===== src/rtl/up_down_cntr_pkg.sv =====
// Shared definitions for the up/down modulus counter: direction encoding and
// the terminal-value helper used to size the compare constant.
package up_down_cntr_pkg;

  localparam logic DIR_UP   = 1'b1;
  localparam logic DIR_DOWN = 1'b0;

  // Largest count value (MODULUS-1), truncated to the counter width.
  function automatic logic [31:0] cntr_max(input longint modulus, input int width);
    logic [31:0] mask;
    mask = (width >= 32) ? 32'hFFFF_FFFF : ((32'd1 << width) - 32'd1);
    return 32'(modulus - 1) & mask;
  endfunction

endpackage


===== src/rtl/up_down_next_state.sv =====
// Combinational next-value and terminal-count logic for the modulus counter.
// Priority: load > count enable > hold; clear is applied by the parent.
module up_down_next_state
  import up_down_cntr_pkg::*;
#(
  parameter int     WIDTH    = 4,
  parameter longint MODULUS  = 16,
  parameter bit     SATURATE = 1'b0
) (
  input  logic [WIDTH-1:0] q_i,
  input  logic             dir_i,
  input  logic             en_i,
  input  logic             load_i,
  input  logic [WIDTH-1:0] d_i,
  output logic [WIDTH-1:0] q_next_o,
  output logic             tc_o
);

  localparam logic [WIDTH-1:0] CNT_MAX = WIDTH'(cntr_max(MODULUS, WIDTH));

  logic at_max;
  logic at_min;

  assign at_max = (q_i == CNT_MAX);
  assign at_min = (q_i == '0);

  always_comb begin
    // NOTE: every output gets a default first so no path can infer a latch.
    q_next_o = q_i;
    tc_o     = 1'b0;
    if (load_i) begin
      q_next_o = (d_i > CNT_MAX) ? CNT_MAX : d_i;
    end else if (en_i) begin
      case (dir_i)
        DIR_UP: begin
          tc_o = at_max;
          if (!at_max)       q_next_o = q_i + WIDTH'(1);
          else if (!SATURATE) q_next_o = '0;
        end
        DIR_DOWN: begin
          tc_o = at_min;
          if (!at_min)       q_next_o = q_i - WIDTH'(1);
          else if (!SATURATE) q_next_o = CNT_MAX;
        end
        default: ;
      endcase
    end
  end

endmodule


===== src/rtl/up_down_mod_counter.sv =====
// Parametrised up/down modulus counter with load, enable, terminal count and
// optional saturation; tc is meant to drive the enable of a cascaded stage.
module up_down_mod_counter
  import up_down_cntr_pkg::*;
#(
  parameter int     WIDTH    = 4,
  parameter longint MODULUS  = 16,
  parameter bit     SATURATE = 1'b0
) (
  input  logic             clk,
  input  logic             clear,
  input  logic             en,
  input  logic             up_or_DownBar,
  input  logic             load,
  input  logic [WIDTH-1:0] d,
  output logic [WIDTH-1:0] q,
  output logic             tc
);

  generate
    if (WIDTH < 1 || WIDTH > 32 || MODULUS < 2 ||
        MODULUS > (longint'(1) << WIDTH)) begin : g_bad_params
      $error("up_down_mod_counter: illegal WIDTH/MODULUS combination");
    end
  endgenerate

  logic [WIDTH-1:0] cnt_q;
  logic [WIDTH-1:0] cnt_d;
  logic             tc_raw;

  up_down_next_state #(
    .WIDTH    (WIDTH),
    .MODULUS  (MODULUS),
    .SATURATE (SATURATE)
  ) u_next_state (
    .q_i      (cnt_q),
    .dir_i    (up_or_DownBar),
    .en_i     (en),
    .load_i   (load),
    .d_i      (d),
    .q_next_o (cnt_d),
    .tc_o     (tc_raw)
  );

  always_ff @(posedge clk) begin
    // NOTE: state registers use non-blocking assignment so every flop samples pre-edge values.
    if (clear) cnt_q <= '0;
    else       cnt_q <= cnt_d;
  end

  assign q  = cnt_q;
  assign tc = tc_raw & ~clear;

endmodule

===== config.mk =====
export PLATFORM = ihp-sg13g2
export DESIGN_NAME = up_down_mod_counter
export DESIGN_NICKNAME = d
export VERILOG_FILES = /design/src/rtl/up_down_cntr_pkg.sv /design/src/rtl/up_down_next_state.sv /design/src/rtl/up_down_mod_counter.sv
export SDC_FILE = /design/constraint.sdc
export NUM_CORES = 1
export LEC_CHECK = 0
export ABC_AREA = 1
export BUFFER_PORTS_ARGS = -buffer_cell sg13g2_buf_4
export CELL_PAD_IN_SITES_DETAIL_PLACEMENT = 0
export CELL_PAD_IN_SITES_GLOBAL_PLACEMENT = 1
export CORE_AREA = 20 20 83 86
export DETAILED_ROUTE_END_ITERATION = 12
export DIE_AREA = 0 0 103 106
export PLACE_DENSITY_LB_ADDON = 0.1
export SYNTH_ARGS = -nofsm -noshare
export SYNTH_HDL_FRONTEND = slang
export SYNTH_HIERARCHICAL = 1
export SYNTH_SLANG_ARGS = --single-unit

===== constraint.sdc =====
create_clock -name clk -period 1.3 [get_ports clk]
set_clock_uncertainty 0.2 [all_clocks]
set_input_delay 0 -clock clk [delete_from_list [all_inputs] [get_ports clk]]
set_output_delay 0 -clock clk [all_outputs]
set_load 0.03 [all_outputs]

==> reports/results.tsv, run 1 <==
stage	metric	value	unit
outcome	status	complete, no violations	
die	tapcell.inserted	0	
drt	firstDrtPassIters	2	
timing	slew_viol_final	0	
clock_tree	ctsRootBufferMaster	buf_2	
power_and_ir_drop	leakagePower	176.2	nW
timing	fin_crit	1247	ps
synth	netlist.area_leader.share	30.51	%
placement	port_buffers	13	
layout	drive_gt1_share	52.50	%
power_and_ir_drop	cellPowerDensity	355.0	nW/um2
clock_tree	cts_tree	done	
setup_path	max_stage_delay	360	ps
synth	synth_area_leaders	dfrbpq_1 (31%), nor2_2 (14%), nand2_2 (10%)	
synth	seq_area_frac_synth	30.51	%
setup_path	arrival	1070	ps
clock_tree	clkLatencyLatePin	130	ps
placement	hpwl	1200	um
setup_path	start_kind	primary input	
drt	route.metal3.wl	590	um
drt	highest_layer	Metal3	
drt	routed_wl	1491	um
power_and_ir_drop	power.share.clock	20.2	%
run	cap_violations	0	
die	ioPinCount	14	
synth	syn_inst	52	
clock_tree	cts_buffers	3	
timing	setup_slack	52.98	ps
layout	area_delta_synth_final	61.58	%
power_and_ir_drop	p_comb_share	29.5	%
setup_path	crit_path_max_fanout	4	
power_and_ir_drop	peakVddDrop	0.002555	V
setup_path	path_buf_inv	4	
synth	syn-cell-area	642.3	um2
clock_tree	ctsHtreeMaxLevel	1	
setup_path	r2r_cells	5	
setup_path	crit_end	q[0]$_SDFF_PP0_	
timing	setup-violations-final	0	
synth	netlist-cell-type-count	15	
timing	slew_headroom	93.60	%
clock_tree	cts.clk_slew.worst_paths	30	ps
power_and_ir_drop	switching_share	24.15	%
setup_path	startpoint	en	
timing	fin_hold_ws	36.01	ps
drt	routedWlPerCell	18.64	um
placement	post-place-ws	255.6	ps
global_routing	grt_start_max_net_pins	7	
setup_path	critPathKind	primary input to register	
power_and_ir_drop	internal_power	0.2793	mW
die	fp.dieW	103	um
drt	drtIter0Drc	10	
die	die_area	10920	um2
layout	final_common_cell	buf_4	
synth	ys_seq_elements	4	
drt	dr_wl_metal4	0	um
setup_path	path_delay_family	buffers and inverters	
placement	gp_congestion	0.4761	
layout	diodes	0	
power_and_ir_drop	pwr-share-seq	50.3	%
layout	largest_reg_flops	4	
drt	vias_per_cell	4.600	
timing	finalSetupTns	0	ps
die	rows	16	
layout	fin_nets	91	
layout	layout_common_cells	buf_4 (13), dlygate4sd3_1 (9), inv_2 (8), nor2_2 (8)	
hold_path	worst_hold_path_type	primary input to register	
timing	drv_fanout	0	
power_and_ir_drop	p_switching	0.08898	mW
synth	avgSynthCellArea	12.35	um2
timing	finalHoldViolCount	0	
setup_path	reg2reg_from	q[0]$_SDFF_PP0_	
drt	vias	368	
clock_tree	cts_num_sinks	4	
die	die_y	106	um
layout	fillCellCount	277	
setup_path	slowest_stage	dlygate4sd3_1	
synth	yosysTopAreaCell	dfrbpq_1	
setup_path	path_depth	7	
timing	rsz0062_at_grt	no	
setup_path	r2r_slack	130	ps
drt	drc	0	
die	start_util	17.02	%
setup_path	worstReg2RegEnd	q[0]$_SDFF_PP0_	
global_routing	grt_pass1_vias	423	
global_routing	antenna_found_initial	0	
global_routing	grtUsageTotal	2.071	%
drt	postRouteAntennaNets	0	
die	design.core.area	3774	um2
setup_path	worstPathCellList	dlygate4sd3_1 > buf_4 > xnor2_1 > a21oi_1 > inv_2 > nor2_2 > dlygate4sd3_1	
drt	wl_metal2	900	um
global_routing	grt_pass1_wl	2383	um
timing	worst_pin_slew	160.4	ps
timing	fmax	0.8019	GHz
global_routing	grt_overflow	0	
setup_path	path_common_cell	dlygate4sd3_1	
setup_path	critPathCaptureType	register	
setup_path	worstPathRequired	1120	ps
layout	postLayoutCoreUtil	27.50	%
clock_tree	clk_path_buf_depth	2	
synth	ys_warn_count	4	
timing	period_share	95.92	%
==> timing repair <==
action,CTS,global route
endpoints found under the setup margin,0,1
gates resized for setup,0,1
setup buffers,0,0
hold endpoints to repair,4,0
hold buffers,9,0
==> final cells by class <==
type                       instances  area (um2)  area share [%]
clock buffer                       3       27.22           2.622
inverter                          11       74.39           7.168
multi-input combinational         36       375.6           36.19
sequential                         4       196.0           18.88
tie                                4       29.03           2.797
timing repair buffer              22       335.7           32.34
==> through the flow <==
step | cells | total power, mW | cell area [um2]
6_report | 80 | 0.3685 | 1038
5_1_grt | 80 | 0.3898 | 1038
4_1_cts | 80 | 0.3704 | 1027
3_3_place_gp | 68 | 0.2793 | 852.8
2_1_floorplan | 55 | 0.2389 | 664.1
3_5_place_dp | 68 | 0.2778 | 852.8
==> synthesized netlist by cell type (all sizes together) <==
cell type / instances
nand2: 12
inv: 11
nor2: 11
a21oi: 6
dfrbpq: 4
nand3: 2
xnor2: 2
nand2b: 1
nor4: 1
o21ai: 1
tiehi: 1
==> layer usage <==
| layer | vias to the layer above | track usage (%) |
|---|---|---|
| Metal4 | 0 | 0 |
| Metal1 | 212 | - |
| Metal2 | 156 | 5.379 |
| Metal5 | - | 0 |
| Metal3 | 0 | 3.226 |
==> tightest hold or removal path, delay by kind of cell <==
| kind | cells | cell delay, ps |
|---|---|---|
| buffers and inverters | 3 | 190 |
| AND/OR/NAND/NOR | 3 | 140 |
==> cells by family (layout without fill, tap and decap cells) <==
| family | after synthesis | after routing | synth area share (%) |
|---|---|---|---|
| AOI/OAI and AO/OA | 7 | 7 | 11.58 |
| xor gates and xnor gates | 2 | 2 | 4.520 |
| buffers and inverters | 11 | 36 | 11.58 |
| DFF | 4 | 4 | 30.51 |
| other | 1 | 4 | 1.130 |
| and+or+nand+nor | 27 | 27 | 40.68 |
==> power groups by stage <==
stage	clock, mW	combinational [mW]	sequential [mW]
final	0.0743	0.109	0.185
after global routing	0.0839	0.119	0.187
after CTS	0.0761	0.108	0.186
after detailed placement	0	0.0906	0.187
after global placement	0	0.0917	0.188
after floorplan	0	0.0451	0.194
==> how the worst min path moves through the flow <==
stage	cells past startpoint	startpoint	endpoint	slack (ps)
6_report	6	load	q[3]$_SDFF_PP0_	40
5_1_grt	6	load	q[3]$_SDFF_PP0_	60
4_1_cts	6	load	q[3]$_SDFF_PP0_	40
3_5_place_dp	2	clear	q[2]$_SDFF_PP0_	-30
3_3_place_gp	2	clear	q[0]$_SDFF_PP0_	-30
2_1_floorplan	1	clear	tc	-150
(Power assumes the default switching activity.)
==> inputs of run 2 (changes only) <==
PLACE_DENSITY = 0.42   (was unset)
PLACE_DENSITY_LB_ADDON = unset   (was 0.1)
TNS_END_PERCENT = 30   (was unset)
==> run 2 against run 1 <==
Effect of this change: the run now ends with negative hold slack unresolved; fmax increased by 1.8%; sequential power about the same; wire length decreased by 5.8%; clock-buffer cell count unchanged; combinational power about the same; first-iteration DRC count decreased by 10%; utilization decreased by 0.24 points; cell count unchanged; critical path type unchanged; highest routed layer unchanged.
==> reports/results.tsv, run 2 (synthesis results as in run 1) <==
stage	metric	value	unit	change
outcome	status	complete, but fails checks		was complete, no violations
outcome	violations	negative hold slack		
drt	drc	0		unchanged
timing	slew_headroom	92.50	%	was 93.60%
setup_path	worstPathRequired	1120	ps	about the same
layout	fin_cells	80		unchanged
clock_tree	clk_path_buf_depth	2		unchanged
global_routing	grt_overflow	0		unchanged
setup_path	r2r_cells	5		unchanged
layout	drive_gt1_share	52.50	%	unchanged
hold_path	whs_path_depth	7		was 6
placement	dpl.cell_count	68		unchanged
hold_path	worst_hold_path_type	primary input to register		unchanged
setup_path	path_buf_inv	5		was 4
drt	drtIter0Drc	9		was 10
timing	fin_hold_ws	-5.293	ps	was 36.01 ps
clock_tree	cts_setup_buffers	0		unchanged
power_and_ir_drop	switching_share	24.00	%	was 24.15%
timing	worst_pin_slew	187.9	ps	was 160.4 ps
timing	finalHoldViolCount	1		was 0
timing	finalSetupTns	0	ps	unchanged
clock_tree	cts_tree	done		unchanged
layout	seqCellArea	196.0	um2	unchanged
timing	fin_crit	1225	ps	was 1247 ps
setup_path	worstPathCellList	dlygate4sd3_1 > buf_4 > inv_2 > nor2_1 > a21oi_1 > dlygate4sd3_1 > inv_2 > nor2_2		was dlygate4sd3_1 > buf_4 > xnor2_1 > a21oi_1 > inv_2 > nor2_2 > dlygate4sd3_1
timing	drv_fanout	0		unchanged
drt	vias_per_cell	4.350		was 4.600
drt	vias	348		was 368
setup_path	crit_path_max_fanout	6		was 4
layout	postLayoutCoreUtil	27.26	%	was 27.50%
placement	port_buffers	13		unchanged
clock_tree	clkLatencyLatePin	140	ps	was 130 ps
timing	rsz0062_at_grt	no		unchanged
setup_path	max_stage_delay	380	ps	was 360 ps
die	die_area	10920	um2	unchanged
setup_path	start_kind	primary input		unchanged
global_routing	grt_pass1_wl	2217	um	was 2383 um
die	tapcell.inserted	0		unchanged
die	start_util	17.02	%	unchanged
setup_path	slowest_stage	dlygate4sd3_1		unchanged
power_and_ir_drop	p_switching	0.08844	mW	was 0.08898 mW
clock_tree	ctsHtreeMaxLevel	1		unchanged
die	design.core.area	3774	um2	unchanged
placement	gp_congestion	0.4720		was 0.4761
layout	final_common_cell	buf_4		unchanged
drt	postRouteAntennaNets	0		unchanged
setup_path	critPathKind	primary input to register		unchanged
power_and_ir_drop	pwr-share-seq	50.3	%	about the same
layout	fin_nets	91		unchanged
clock_tree	cts.clk_slew.worst_paths	30	ps	about the same
layout	diodes	0		unchanged
power_and_ir_drop	p_comb_share	29.2	%	was 29.5%
clock_tree	ctsRootBufferMaster	buf_2		unchanged
layout	area_delta_synth_final	60.17	%	was 61.58%
timing	setup_slack	75.18	ps	was 52.98 ps
drt	firstDrtPassIters	4		was 2
die	die_y	106	um	unchanged
die	fp.dieW	103	um	unchanged
die	ioPinCount	14		unchanged
timing	setup-violations-final	0		unchanged
power_and_ir_drop	peakVddDrop	0.001990	V	was 0.002555 V
layout	fillCellCount	261		was 277
clock_tree	cts_num_sinks	4		unchanged
setup_path	arrival	1050	ps	was 1070 ps
setup_path	path_delay_family	buffers and inverters		unchanged
global_routing	grt_start_max_net_pins	7		unchanged
placement	hpwl	1197	um	was 1200 um
run	cap_violations	0		unchanged
timing	fmax	0.8164	GHz	was 0.8019 GHz
setup_path	critPathCaptureType	register		unchanged
layout	multi_input_area	364.7	um2	was 375.6 um2
global_routing	antenna_found_initial	0		unchanged
power_and_ir_drop	leakagePower	178.9	nW	was 176.2 nW
timing	slew_viol_final	0		unchanged
clock_tree	cts_buffers	3		unchanged
global_routing	grtUsageTotal	2.033	%	was 2.071%
drt	routedWlPerCell	17.55	um	was 18.64 um
power_and_ir_drop	internal_power	0.2799	mW	was 0.2793 mW
layout	largest_reg_flops	4		unchanged
timing	period_share	94.22	%	was 95.92%
placement	post-place-ws	249.3	ps	was 255.6 ps
drt	routed_wl	1404	um	was 1491 um
setup_path	path_depth	8		was 7
power_and_ir_drop	cellPowerDensity	358.2	nW/um2	was 355.0 nW/um2
global_routing	grt_pass1_vias	387		was 423
die	rows	16		unchanged
power_and_ir_drop	power.share.clock	20.5	%	was 20.2%
layout	layout_common_cells	buf_4 (13), inv_2 (9), dlygate4sd3_1 (9), nor2_2 (8)		was buf_4 (13), dlygate4sd3_1 (9), inv_2 (8), nor2_2 (8)
## run 2: changes by cell type in the layout (fill, tap and decap cells not counted)
cell / delta
inv_1: -1
nor4_2: -1
inv_2: +1
nor4_1: +1
## run 2: repair_timing
action	4_1_cts	5_1_grt
endpoints found under the setup margin	0	1
resized for setup	0	1
hold buffers	9	0
endpoints found under the hold margin	4	0
## run 2: tightest hold or removal path, cell delays in order
cell	delay [ps]
buf_4	70
nand2_2	30
nand2_1	40
nand3_1	40
nand2_1	60
inv_2	30
nor2_2	20
## run 2: worst paths after layout
check | startpoint | endpoint | slack, ps
worst max-delay path | load | q[0]$_SDFF_PP0_ | 80
worst min-delay path | en | q[3]$_SDFF_PP0_ | -5
worst max register to register | q[0]$_SDFF_PP0_ | q[0]$_SDFF_PP0_ | 130
worst min register to register | q[2]$_SDFF_PP0_ | q[2]$_SDFF_PP0_ | 230
## run 2: cell type report
class / count / share of cell area (%)
inverter: 11 / 7.407
clock buffer: 3 / 2.646
multi-input combinational: 36 / 35.45
tie: 4 / 2.822
sequential: 4 / 19.05
timing repair buffer: 22 / 32.63
## run 2: stage by stage
stage	total power [mW]	instance area [um2]
finish	0.3685	1029
global route	0.3889	1029
CTS	0.3716	1027
detailed placement	0.2774	852.8
global placement	0.2786	852.8
floorplan	0.2389	664.1
## run 2: per-layer routing
layer	part of all wire (%)	routed length [um]	track usage, %
Metal5	0	0	0
Metal4	0	0	0
Metal3	36	512	2.403
Metal2	63	891	6.345
## run 2: power by group through the flow
stage | Combinational (mW) | Clock (mW) | Sequential (mW)
2_1_floorplan | 0.0451 | 0 | 0.194
3_3_place_gp | 0.0914 | 0 | 0.187
3_5_place_dp | 0.0904 | 0 | 0.187
4_1_cts | 0.109 | 0.0771 | 0.186
5_1_grt | 0.119 | 0.0835 | 0.187
6_report | 0.108 | 0.0755 | 0.185
